### src/rtl/mem_arb_pkg.sv
// Shared types and default sizing for the single-port memory arbiter.
package mem_arb_pkg;

  localparam int unsigned ARB_ADDR_W  = 32;
  localparam int unsigned ARB_DATA_W  = 32;
  localparam int unsigned ARB_TIMEOUT = 255;
  localparam int unsigned ARB_PERF_W  = 32;

  localparam logic [1:0] ST_IDLE   = 2'd0;
  localparam logic [1:0] ST_BUSY_D = 2'd1;
  localparam logic [1:0] ST_BUSY_I = 2'd2;
  localparam logic [1:0] ST_RESP   = 2'd3;

  typedef enum logic [1:0] {
    IDLE   = ST_IDLE,
    BUSY_D = ST_BUSY_D,
    BUSY_I = ST_BUSY_I,
    RESP   = ST_RESP
  } arb_state_t;

  typedef enum logic {
    OWN_D = 1'b0,
    OWN_I = 1'b1
  } arb_owner_t;

  // Wait counter only needs to reach TIMEOUT-1; keep at least one bit when disabled.
  function automatic int unsigned wait_cnt_w(input int unsigned timeout);
    return (timeout < 2) ? 1 : $clog2(timeout + 1);
  endfunction

endpackage

### src/rtl/mem_arb_perf.sv
// Saturating event counters for the arbiter: data completions, fetch completions, stall cycles.
module mem_arb_perf
  import mem_arb_pkg::*;
#(
  parameter int unsigned CNT_W = ARB_PERF_W
) (
  input  logic             clk_i,
  input  logic             rst_i,
  input  logic             d_inc_i,
  input  logic             i_inc_i,
  input  logic             stall_inc_i,
  output logic [CNT_W-1:0] perf_d_cnt_o,
  output logic [CNT_W-1:0] perf_i_cnt_o,
  output logic [CNT_W-1:0] perf_stall_cnt_o
);

  logic [2:0]       inc;
  logic [CNT_W-1:0] cnt_all [3];

  assign inc = {stall_inc_i, i_inc_i, d_inc_i};

  for (genvar gi = 0; gi < 3; gi++) begin : g_cnt
    logic [CNT_W-1:0] cnt_q;
    logic [CNT_W-1:0] cnt_d;

    // Counters stick at all-ones rather than wrapping.
    always_comb begin
      cnt_d = cnt_q;
      if (inc[gi] && (cnt_q != '1)) begin
        cnt_d = cnt_q + 1'b1;
      end
    end

    always_ff @(posedge clk_i) begin
      if (rst_i) begin
        cnt_q <= '0;
      end else begin
        cnt_q <= cnt_d;
      end
    end

    assign cnt_all[gi] = cnt_q;
  end

  assign perf_d_cnt_o     = cnt_all[0];
  assign perf_i_cnt_o     = cnt_all[1];
  assign perf_stall_cnt_o = cnt_all[2];

endmodule

### src/rtl/mem_arbiter.sv
// Fixed-priority arbiter sharing one memory port between fetch and data streams, with ack timeout.
// Performance counters are compiled in only when MEM_ARB_PERF_EN is defined; otherwise they read 0.
module mem_arbiter
  import mem_arb_pkg::*;
#(
  parameter int unsigned ADDR_W  = ARB_ADDR_W,
  parameter int unsigned DATA_W  = ARB_DATA_W,
  parameter int unsigned TIMEOUT = ARB_TIMEOUT
) (
  input  logic              CLK,
  input  logic              RESET,
  input  logic              i_req,
  input  logic [ADDR_W-1:0] i_addr,
  output logic [DATA_W-1:0] i_rdata,
  output logic              i_ack,
  input  logic              d_req,
  input  logic              d_we,
  input  logic [ADDR_W-1:0] d_addr,
  input  logic [DATA_W-1:0] d_wdata,
  output logic [DATA_W-1:0] d_rdata,
  output logic              d_ack,
  output logic              err,
  output logic              stall,
  output logic              mem_req,
  output logic              mem_we,
  output logic [ADDR_W-1:0] mem_addr,
  output logic [DATA_W-1:0] mem_wdata,
  input  logic [DATA_W-1:0] mem_rdata,
  input  logic              mem_ack,
  output logic [31:0]       perf_d_cnt,
  output logic [31:0]       perf_i_cnt,
  output logic [31:0]       perf_stall_cnt
);

  localparam int unsigned      CNT_W      = wait_cnt_w(TIMEOUT);
  localparam bit               TIMEOUT_EN = (TIMEOUT != 0);
  localparam logic [CNT_W-1:0] WAIT_LAST  = TIMEOUT_EN ? CNT_W'(TIMEOUT - 1) : '0;

  arb_state_t        state_q, state_d;
  logic              mem_req_q, mem_req_d;
  logic              mem_we_q, mem_we_d;
  logic [ADDR_W-1:0] mem_addr_q, mem_addr_d;
  logic [DATA_W-1:0] mem_wdata_q, mem_wdata_d;
  logic [DATA_W-1:0] i_rdata_q, i_rdata_d;
  logic [DATA_W-1:0] d_rdata_q, d_rdata_d;
  logic              i_ack_q, i_ack_d;
  logic              d_ack_q, d_ack_d;
  logic              err_q, err_d;
  logic [CNT_W-1:0]  wait_q, wait_d;

  arb_owner_t        owner;
  logic              timed_out;
  logic [DATA_W-1:0] resp_data;

  assign owner     = (state_q == BUSY_I) ? OWN_I : OWN_D;
  assign timed_out = TIMEOUT_EN && (wait_q == WAIT_LAST);
  // A real ack beats a timeout landing on the same edge.
  assign resp_data = mem_ack ? mem_rdata : '0;

  always_comb begin
    state_d     = state_q;
    mem_req_d   = mem_req_q;
    mem_we_d    = mem_we_q;
    mem_addr_d  = mem_addr_q;
    mem_wdata_d = mem_wdata_q;
    i_rdata_d   = i_rdata_q;
    d_rdata_d   = d_rdata_q;
    i_ack_d     = 1'b0;
    d_ack_d     = 1'b0;
    err_d       = 1'b0;
    wait_d      = wait_q;

    unique case (state_q)
      IDLE: begin
        if (d_req) begin
          state_d     = BUSY_D;
          mem_req_d   = 1'b1;
          mem_we_d    = d_we;
          mem_addr_d  = d_addr;
          mem_wdata_d = d_wdata;
          wait_d      = '0;
        end else if (i_req) begin
          state_d    = BUSY_I;
          mem_req_d  = 1'b1;
          mem_we_d   = 1'b0;
          mem_addr_d = i_addr;
          wait_d     = '0;
        end
      end

      BUSY_D, BUSY_I: begin
        if (mem_ack || timed_out) begin
          state_d   = RESP;
          mem_req_d = 1'b0;
          mem_we_d  = 1'b0;
          err_d     = ~mem_ack;
          if (owner == OWN_I) begin
            i_ack_d   = 1'b1;
            i_rdata_d = resp_data;
          end else begin
            d_ack_d = 1'b1;
            if (!mem_we_q) begin
              d_rdata_d = resp_data;
            end
          end
        end else begin
          wait_d = wait_q + 1'b1;
        end
      end

      RESP: begin
        state_d = IDLE;
      end

      default: begin
        state_d = IDLE;
      end
    endcase
  end

  always_ff @(posedge CLK) begin
    if (RESET) begin
      state_q     <= IDLE;
      mem_req_q   <= 1'b0;
      mem_we_q    <= 1'b0;
      mem_addr_q  <= '0;
      mem_wdata_q <= '0;
      i_rdata_q   <= '0;
      d_rdata_q   <= '0;
      i_ack_q     <= 1'b0;
      d_ack_q     <= 1'b0;
      err_q       <= 1'b0;
      wait_q      <= '0;
    end else begin
      state_q     <= state_d;
      mem_req_q   <= mem_req_d;
      mem_we_q    <= mem_we_d;
      mem_addr_q  <= mem_addr_d;
      mem_wdata_q <= mem_wdata_d;
      i_rdata_q   <= i_rdata_d;
      d_rdata_q   <= d_rdata_d;
      i_ack_q     <= i_ack_d;
      d_ack_q     <= d_ack_d;
      err_q       <= err_d;
      wait_q      <= wait_d;
    end
  end

  assign mem_req   = mem_req_q;
  assign mem_we    = mem_we_q;
  assign mem_addr  = mem_addr_q;
  assign mem_wdata = mem_wdata_q;
  assign i_rdata   = i_rdata_q;
  assign d_rdata   = d_rdata_q;
  assign i_ack     = i_ack_q;
  assign d_ack     = d_ack_q;
  assign err       = err_q;
  assign stall     = (i_req & ~i_ack_q) | (d_req & ~d_ack_q);

`ifdef MEM_ARB_PERF_EN
  mem_arb_perf #(
    .CNT_W(32)
  ) u_perf (
    .clk_i           (CLK),
    .rst_i           (RESET),
    .d_inc_i         (d_ack_q),
    .i_inc_i         (i_ack_q),
    .stall_inc_i     (stall),
    .perf_d_cnt_o    (perf_d_cnt),
    .perf_i_cnt_o    (perf_i_cnt),
    .perf_stall_cnt_o(perf_stall_cnt)
  );
`else
  assign perf_d_cnt     = '0;
  assign perf_i_cnt     = '0;
  assign perf_stall_cnt = '0;
`endif

endmodule

### config.mk
export PLATFORM = ihp-sg13g2
export DESIGN_NAME = mem_arbiter
export DESIGN_NICKNAME = d
export VERILOG_FILES = /design/src/rtl/mem_arb_pkg.sv /design/src/rtl/mem_arb_perf.sv /design/src/rtl/mem_arbiter.sv
export SDC_FILE = /design/constraint.sdc
export NUM_CORES = 1
export LEC_CHECK = 0
export BUFFER_PORTS_ARGS = -buffer_cell sg13g2_buf_2
export CORE_ASPECT_RATIO = 0.7
export CORE_MARGIN = 20
export CORE_UTILIZATION = 33
export CTS_BUF_LIST = sg13g2_buf_4 sg13g2_buf_8 sg13g2_buf_16
export CTS_CLUSTER_DIAMETER = 60
export DETAILED_ROUTE_END_ITERATION = 8
export GPL_TIMING_DRIVEN = 0
export PLACE_DENSITY_LB_ADDON = 0.2
export SLEW_MARGIN = 25
export SYNTH_ARGS = -nofsm -noshare
export SYNTH_HDL_FRONTEND = slang
export SYNTH_SLANG_ARGS = --single-unit
### constraint.sdc
create_clock -name CLK -period 3.25 [get_ports CLK]
set_input_delay 0.325 -clock CLK [delete_from_list [all_inputs] [get_ports CLK]]
set_output_delay 0.325 -clock CLK [all_outputs]
set_load 0.01 [all_outputs]
==> impl_metrics.tcl, run 1 <==
set metrics [dict create \
    cap_violations 0 \
    reg2reg_to "mem_addr[21]" \
    tightest_slew_ns 0.262 \
    drtPass1Iterations 4 \
    routed_via_density 4.51 \
    cts_max_level 5 \
    wl_per_cell_um 25.8 \
    min_to "mem_wdata[12]" \
    rsz0062_at_grt "false" \
    clk_latency_ns 0.37 \
    fillCellCount 2237 \
    utilization_pct 50.4 \
    hold_violations 0 \
    gp_congestion 0.628 \
    finalNetCount 1530 \
    yosys-top-cells-count "dfrbpq_1, nand2_1, buf_1, nor2_1, a21oi_1" \
    drtIter0Drc 219 \
    synth_cell_types 29 \
    synth_area_um2 12700 \
    tritoncts "done" \
    crit_path_end_kind "output port" \
    ys.flop_type "dfrbpq_1" \
    antenna_found_initial 0 \
    via_count 6351 \
    crit_slowest_cell "buf_1" \
    critPathLaunchType "input port" \
    slew_violations 0 \
    rows 42 \
    min_period_over_period_pct 55.0 \
    reg2reg_depth 10 \
    min_from "d_wdata[12]" \
    critPathRequiredTime_ns 2.92 \
    die_area_um2 56000 \
    cts_setup_buffers 0 \
    status "finished, violations left" \
    ir_drop_v 0.00535 \
    syn_to_final_growth_pct 47.5 \
    drive_gt1_share_pct 23.8 \
    tap_cells 0 \
    grt_pass1_wl_um 53200 \
    whs_ns 0.127 \
    avgSynthCellArea_um2 15.9 \
    cts.path.max_buffers 3 \
    wl_um 36300 \
    core-area_um2 37200 \
    cp_top_family "buffers and inverters" \
    yosysSeqAreaShare_pct 55.2 \
    critPathMaxFanout 8 \
    clock-sinks 143 \
    r2r_setup_slack_ns 1.68 \
    timing.rr.start "state_q[1]" \
    ys_ff_latch 143 \
    syn_inst 799 \
    relSlewSlack_pct 89.6 \
    num_io_pins 364 \
    register_area_um2 7010 \
    violations "fanout limit" \
    ant_nets 0 \
    finalClockSkew_ns 0.00525 \
    p_per_area_nw_per_um2 297 \
    critical_path.cell_chain "buf_2, buf_1, buf_1, buf_1, buf_1, nand2b_1, o21ai_1, buf_2" \
    antenna_cells 0 \
    holdBufCountCts 0 \
    cts_resized 0 \
    port-buffer-count 265 \
    post-route-min-period_ns 1.79 \
    path_buf_inv 6 \
    synth_area_leaders "dfrbpq_1, nand2_1, buf_1" \
    startpoint "d_req" \
    grt_max_degree 17 \
    synth_top_cell_by_area "dfrbpq_1" \
    total_power_w 0.00556 \
    remaining_drc_errors 0 \
    die_x_um 274 \
    yosys_warnings 1 \
    start_util_pct 34.1 \
    critPathMaxStageDelay_ns 0.25 \
    cellLeakagePower_nw 1260 \
    cts_buffers 49 \
    setup_tns_ns 0 \
    clkTransAtPathRegs_ns 0.03 \
    critPathKind "in -> out" \
    fp.dieH_um 204 \
    root_buffer "buf_8" \
    yosys.cell_count.top_type "dfrbpq_1" \
    grt_pass1_vias 6981 \
    arrival_ns 1.46 \
    max_freq_mhz 559 \
    cpMostUsedCell "buf_1" \
    grt.total_usage_pct 8.51 \
    synthDominantCellAreaShare_pct 55.2 \
    drv_fanout 1 \
    setup_viol 0 \
    holdPathStages 3 \
    multi_input_area_um2 4370 \
    overflow 0 \
    hpwl_um 30700 \
    holdCritPathClass "in -> reg" \
]
## worst max-delay path by stage
stage | slack, ns | end | cells after the start
6_report | 1.46 | stall | 8
5_1_grt | 1.26 | stall | 8
4_1_cts | 1.37 | stall | 8
3_5_place_dp | 1.37 | stall | 8
3_3_place_gp | 1.63 | stall | 6
2_1_floorplan | 2.01 | wait_q[4] | 7
## flip-flops by register name, indices dropped and copies added (netlist names)
register   flops
mem_we         1
mem_wdata     32
d_ack          1
state_q        2
mem_addr      32
err            1
d_rdata       32
i_ack          1
i_rdata       32
wait_q         8
mem_req        1
## cell families after synthesis
family,Yosys count,synth area share [%]
buffers and inverters,159,10.3
xor gates and xnor gates,5,0.572
AOI/OAI and AO/OA,176,14.5
muxes,1,0.143
DFF,143,55.2
and+or+nand+nor,313,19.2
other,2,0.114
## worst reg2reg max path: cells and delay by family (launching register included)
kind	cells	stage delay, ns
and+or+nand+nor	4	0.49
buffers and inverters	5	0.72
AOI/OAI and AO/OA	1	0.07
DFF	1	0.17
## cell type report
class / instances / area share (%)
clock buffers: 49 / 8.03
inverters: 8 / 0.233
plain buffers: 151 / 6.77
flip-flops and latches: 143 / 37.4
multi-input cells: 495 / 23.3
repair buffers: 309 / 14.5
tie cells: 239 / 9.26
clock inverters: 15 / 0.436
## routing by layer
metal   up-vias  routed length, µm  track usage [%]
Metal1     3575                  -                -
Metal5        -                  0                0
Metal2     2736              19600             20.2
Metal4        0                200                0
Metal3       40              16500             14.4
## where the power goes
| part | total, W | internal, W | switching (W) |
|---|---|---|---|
| combinational | 0.000764 | 0.000320 | 0.000444 |
| clock | 0.00212 | 0.00147 | 0.000643 |
| sequential | 0.00268 | 0.00262 | 0.0000570 |
| total | 0.00556 | 0.00442 | 0.00114 |
## cells in the final DEF (no fill, tap or decap), types with 41 or more instances in the layout
cell type  instances
a21o_1            65
a21oi_1           69
buf_1            176
buf_2            272
buf_8             41
dfrbpq_1         143
nand2_1          134
nor2_1           111
o21ai_1           41
tiehi            143
tielo             96
## per-stage QoR
stage	cells	instance area (µm²)	setup slack (ns)
5_1_grt	1409	18700	1.26
6_report	1409	18700	1.46
2_1_floorplan	1036	14400	2.01
3_3_place_gp	1301	16800	1.63
4_1_cts	1409	18700	1.37
3_5_place_dp	1345	17100	1.37
Power figures use the tool's default switching activity.
==> run 2: changes to the inputs <==
- clock period: 3.25 -> 1.8 ns (I/O delays scaled with it)
==> run 2 against run 1 <==
Net effect:
- core utilization grew 1.4 points
- count of clock-buffer cells in the layout is the same
- the run still ends with fanout limit unresolved
- cell area grew 2.9%
- first-iteration DRC count grew 16%
- critical path depth grew 2
==> impl_metrics.tcl, run 2 (synthesis results as in run 1) <==
set metrics [dict create \
    status "finished, violations left" \
    violations "fanout limit" \
    setup_tns_ns 0 \
    syn_to_final_growth_pct 51.7 \
    critPathLaunchType "flip-flop" \
    p_per_area_nw_per_um2 523 \
    port-buffer-count 265 \
    drtPass1Iterations 4 \
    r2r_setup_slack_ns 0.23 \
    num_io_pins 364 \
    multi_input_area_um2 4370 \
    cts_setup_buffers 0 \
    routed_via_density 4.50 \
    finalNetCount 1563 \
    post-route-min-period_ns 1.57 \
    setup_viol 0 \
    holdCritPathClass "in -> reg" \
    arrival_ns 1.82 \
    clock-sinks 143 \
    timing.rr.start "state_q[1]" \
    grt_max_degree 17 \
    grt.total_usage_pct 8.64 \
    remaining_drc_errors 0 \
    cellLeakagePower_nw 1240 \
    cts_max_level 5 \
    via_count 6492 \
    register_area_um2 7010 \
    rsz0062_at_grt "false" \
    whs_ns 0.0510 \
    wl_per_cell_um 25.6 \
    final_common_cell "buf_2" \
    grt_pass1_vias 7137 \
    reg2reg_to "mem_addr[13]" \
    clkTransAtPathRegs_ns 0.03 \
    tightest_slew_ns 0.262 \
    cap_violations 0 \
    critPathKind "reg -> reg" \
    crit_path_end_kind "flip-flop" \
    start_util_pct 34.1 \
    max_freq_mhz 638 \
    relSlewSlack_pct 89.6 \
    antenna_found_initial 0 \
    ant_nets 0 \
    root_buffer "buf_8" \
    clk_latency_ns 0.37 \
    critPathMaxFanout 8 \
    tritoncts "done" \
    overflow 0 \
    drive_gt1_share_pct 23.3 \
    finalClockSkew_ns 0.00528 \
    drtIter0Drc 254 \
    layout_common_cells "buf_2, buf_1, dfrbpq_1, tiehi, nand2_1" \
    min_to "i_rdata[14]" \
    cts_buffers 49 \
    fp.dieH_um 204 \
    ir_drop_v 0.0174 \
    rows 42 \
    fillCellCount 2183 \
    die_x_um 274 \
    cts.path.max_buffers 3 \
    antenna_cells 0 \
    drv_fanout 1 \
    min_from "mem_rdata[14]" \
    critPathRequiredTime_ns 2.05 \
    tap_cells 0 \
    slew_violations 0 \
    holdPathStages 4 \
    hpwl_um 30700 \
    wl_um 36900 \
    grt_pass1_wl_um 54200 \
    min_period_over_period_pct 87.0 \
    hold_violations 0 \
    core-area_um2 37200 \
    die_area_um2 56000 \
    gp_congestion 0.628 \
    reg2reg_depth 10 \
]
-- run 2: layout make-up --
type                       count  area share (%)
inverter                       8           0.226
clock buffer                  49            7.81
timing repair buffer         342            16.9
tie                          239            9.00
sequential                   143            36.4
multi-input combinational    495            22.7
buffer                       151            6.58
clock inverter                15           0.424
-- run 2: metrics by stage --
stage / setup slack, ns / total power (W) / cell area, µm² / utilization, % / instances
final: 0.234 / 0.0101 / 19300 / 51.8 / 1442
after global routing: 0.0230 / 0.0105 / 19300 / 51.8 / 1442
after CTS: 0.136 / 0.0102 / 19300 / 51.8 / 1442
after detailed placement: 0.155 / 0.00626 / 17100 / 46.1 / 1345
after global placement: 0.399 / 0.00617 / 16800 / 45.2 / 1301
after floorplan: 0.671 / 0.00561 / 14400 / - / 1036
-- run 2: critical path, stage by stage, from the launching register on --
cell      delay [ns]
dfrbpq_1        0.17
buf_4           0.10
nor2_1          0.12
nor2b_1         0.22
buf_2           0.14
buf_1           0.18
buf_2           0.14
buf_1           0.16
nand2_1         0.10
o21ai_1         0.06
nor2_1          0.05
-- run 2: timing repair --
| action | in CTS | in global routing |
|---|---|---|
| endpoints found under the hold margin | 33 | 0 |
| gates resized for setup | 0 | 0 |
| hold buffers | 33 | 0 |
-- run 2: report_power, final --
part | switching (W) | internal, W
Sequential | 0.000103 | 0.00474
Clock | 0.00116 | 0.00266
Combinational | 0.000810 | 0.000616
Total | 0.00207 | 0.00801
-- run 2: worst max path at each step --
| stage | from | to | slack [ns] | cells after the start |
|---|---|---|---|---|
| after floorplan | wait_q[2] | i_rdata[10] | 0.67 | 7 |
| after global placement | d_req | mem_addr[28] | 0.40 | 7 |
| after detailed placement | d_req | mem_addr[28] | 0.16 | 9 |
| after CTS | state_q[1] | mem_addr[29] | 0.14 | 9 |
| after global routing | state_q[1] | mem_req | 0.02 | 9 |
| final | state_q[1] | mem_addr[13] | 0.23 | 10 |
-- run 2: metal layers --
| layer | global-route usage (%) | wire [µm] | part of all wire, % | vias up |
|---|---|---|---|---|
| Metal5 | 0 | 0 | 0 | - |
| Metal4 | 0 | 172 | 0.47 | 0 |
| Metal3 | 14.5 | 16600 | 45 | 37 |
| Metal2 | 20.7 | 20100 | 55 | 2812 |
| Metal1 | - | - | - | 3643 |
==> run 3: changes to the inputs <==
- GPL_ROUTABILITY_DRIVEN: default -> 1
- RECOVER_POWER: default -> 50
==> run 3 against run 2 <==
Net effect:
- the run still ends with fanout limit unresolved
- critical path depth unchanged
- maximum frequency is essentially flat
- cell area shrank 1.3%
- clock power barely moved
- hold slack got worse by 0.00072 ns
- non-clock buffer count unchanged
- first-iteration DRC count is 5.9% lower
- via count increased by 0.68%
- worst setup slack better by 0.0010 ns
- final cell count stayed put
- count of clock-buffer cells in the layout unchanged
- largest cell class unchanged
- largest power group unchanged
==> impl_metrics.tcl, run 3 (synthesis results as in run 1) <==
set metrics [dict create \
    fin_ws_ns 0.235 \
    ir_drop_v 0.00979 \
    setup_tns_ns 0 \
    violations "fanout limit" \
    finalClockSkew_ns 0.00513 \
    status "finished, violations left" \
    layout_common_cells "buf_1, dfrbpq_1, tiehi" \
    rsz0062_at_grt "false" \
    whs_ns 0.0503 \
    min_from "mem_rdata[14]" \
    p_sw_share_pct 20.7 \
    critPathLaunchType "flip-flop" \
    max_freq_mhz 639 \
    port-buffer-count 265 \
    rows 42 \
    fp.dieH_um 204 \
    pwr-share-comb_pct 13.6 \
    reg2reg_to "mem_addr[21]" \
    holdBufCountCts 33 \
    cts.path.max_buffers 3 \
    hpwl_um 30700 \
    cts_setup_buffers 0 \
    critPathKind "reg -> reg" \
    die_x_um 274 \
    grt_pass1_vias 7137 \
    hold_violations 0 \
    drtIter0Drc 239 \
    critPathRequiredTime_ns 2.05 \
    slew_violations 0 \
    grt_max_degree 17 \
    holdPathStages 4 \
    clk_latency_ns 0.37 \
    num_io_pins 364 \
    cts_buffers 49 \
    gp_congestion 0.628 \
    start_util_pct 34.1 \
    remaining_drc_errors 0 \
    finalNetCount 1563 \
    via_count 6536 \
    clkPwrFrac_pct 38.1 \
    grt.total_usage_pct 8.64 \
    clkTransAtPathRegs_ns 0.03 \
    holdCritPathClass "in -> reg" \
    min_period_over_period_pct 87.0 \
    root_buffer "buf_8" \
    cts_max_level 5 \
    die_area_um2 56000 \
    antenna_found_initial 0 \
    critPathMaxFanout 8 \
    cap_violations 0 \
    r2r_setup_slack_ns 0.23 \
    p_per_area_nw_per_um2 527 \
    arrival_ns 1.82 \
    tap_cells 0 \
    wl_per_cell_um 25.6 \
    cellLeakagePower_nw 1240 \
    relSlewSlack_pct 89.6 \
    wl_um 36900 \
    p_seq_share_pct 48.3 \
    final_common_cell "buf_1" \
    ant_nets 0 \
    setup_viol 0 \
    timing.rr.start "state_q[1]" \
    tightest_slew_ns 0.262 \
    syn_to_final_growth_pct 49.8 \
    min_to "i_rdata[14]" \
    post-route-min-period_ns 1.57 \
    grt_pass1_wl_um 54200 \
    drv_fanout 1 \
    core-area_um2 37200 \
    antenna_cells 0 \
    p_switching_w 0.00207 \
    drtPass1Iterations 4 \
    crit_path_end_kind "flip-flop" \
    pre_cts_ws_ns 0.155 \
    routed_via_density 4.53 \
    clock-sinks 143 \
    reg2reg_depth 10 \
    drive_gt1_share_pct 14.1 \
    tritoncts "done" \
    p_int_w 0.00795 \
    overflow 0 \
    cts_resized 0 \
]
-- run 3: cell types whose count changed in the layout (fill, tap and decap cells not counted) --
cell / previous run / this run
buf_2: 272 / 139
buf_1: 176 / 309
-- run 3: power by group through the flow --
| stage | Clock, W | Combinational [W] | Sequential (W) |
|---|---|---|---|
| 2_1_floorplan | 0 | 0.000687 | 0.00492 |
| 3_3_place_gp | 0 | 0.00131 | 0.00487 |
| 3_5_place_dp | 0 | 0.00138 | 0.00488 |
| 4_1_cts | 0.00388 | 0.00143 | 0.00484 |
| 5_1_grt | 0.00404 | 0.00154 | 0.00486 |
| 6_report | 0.00382 | 0.00137 | 0.00484 |
-- run 3: worst max-delay path by stage --
stage	start	endpoint	depth (start not counted)
after global placement	d_req	mem_addr[28]	7
after detailed placement	d_req	mem_addr[28]	9
after floorplan	wait_q[2]	i_rdata[10]	7
after global routing	state_q[1]	mem_req	9
final	state_q[1]	mem_addr[21]	10
after CTS	state_q[1]	mem_addr[29]	9
-- run 3: final cells by class --
class / count / area, µm²
Inverter: 8 / 43.5
Timing Repair Buffer: 342 / 3020
Clock buffer: 49 / 1500
Tie cell: 239 / 1730
Multi-Input combinational cell: 495 / 4370
Sequential cell: 143 / 7010
Buffer: 151 / 1270
Fill cell: 2226 / 18200
Clock inverter: 15 / 81.6
-- run 3: stage by stage --
stage	cell area [µm²]	util [%]	instances	power (W)
2_1_floorplan	14400	-	1036	0.00561
3_3_place_gp	16800	45.2	1301	0.00617
3_5_place_dp	17100	46.1	1345	0.00626
4_1_cts	19300	51.8	1442	0.0102
5_1_grt	19000	51.2	1442	0.0104
6_report	19000	51.2	1442	0.0100
-- run 3: worst max-delay path, cell delays in order (launching register included) --
cell      delay [ns]
dfrbpq_1        0.17
buf_4           0.10
nor2_1          0.12
nor2b_1         0.21
buf_2           0.14
buf_1           0.18
buf_2           0.14
buf_1           0.16
nand2_1         0.10
o21ai_1         0.07
nor2_1          0.05
-- run 3: per-layer routing --
metal   GRT usage (%)  wire length (µm)  part of all wire, %
Metal2           20.7             20000                   54
Metal3           14.5             16700                   45
Metal4              0               181                 0.49
Metal5              0                 0                    0
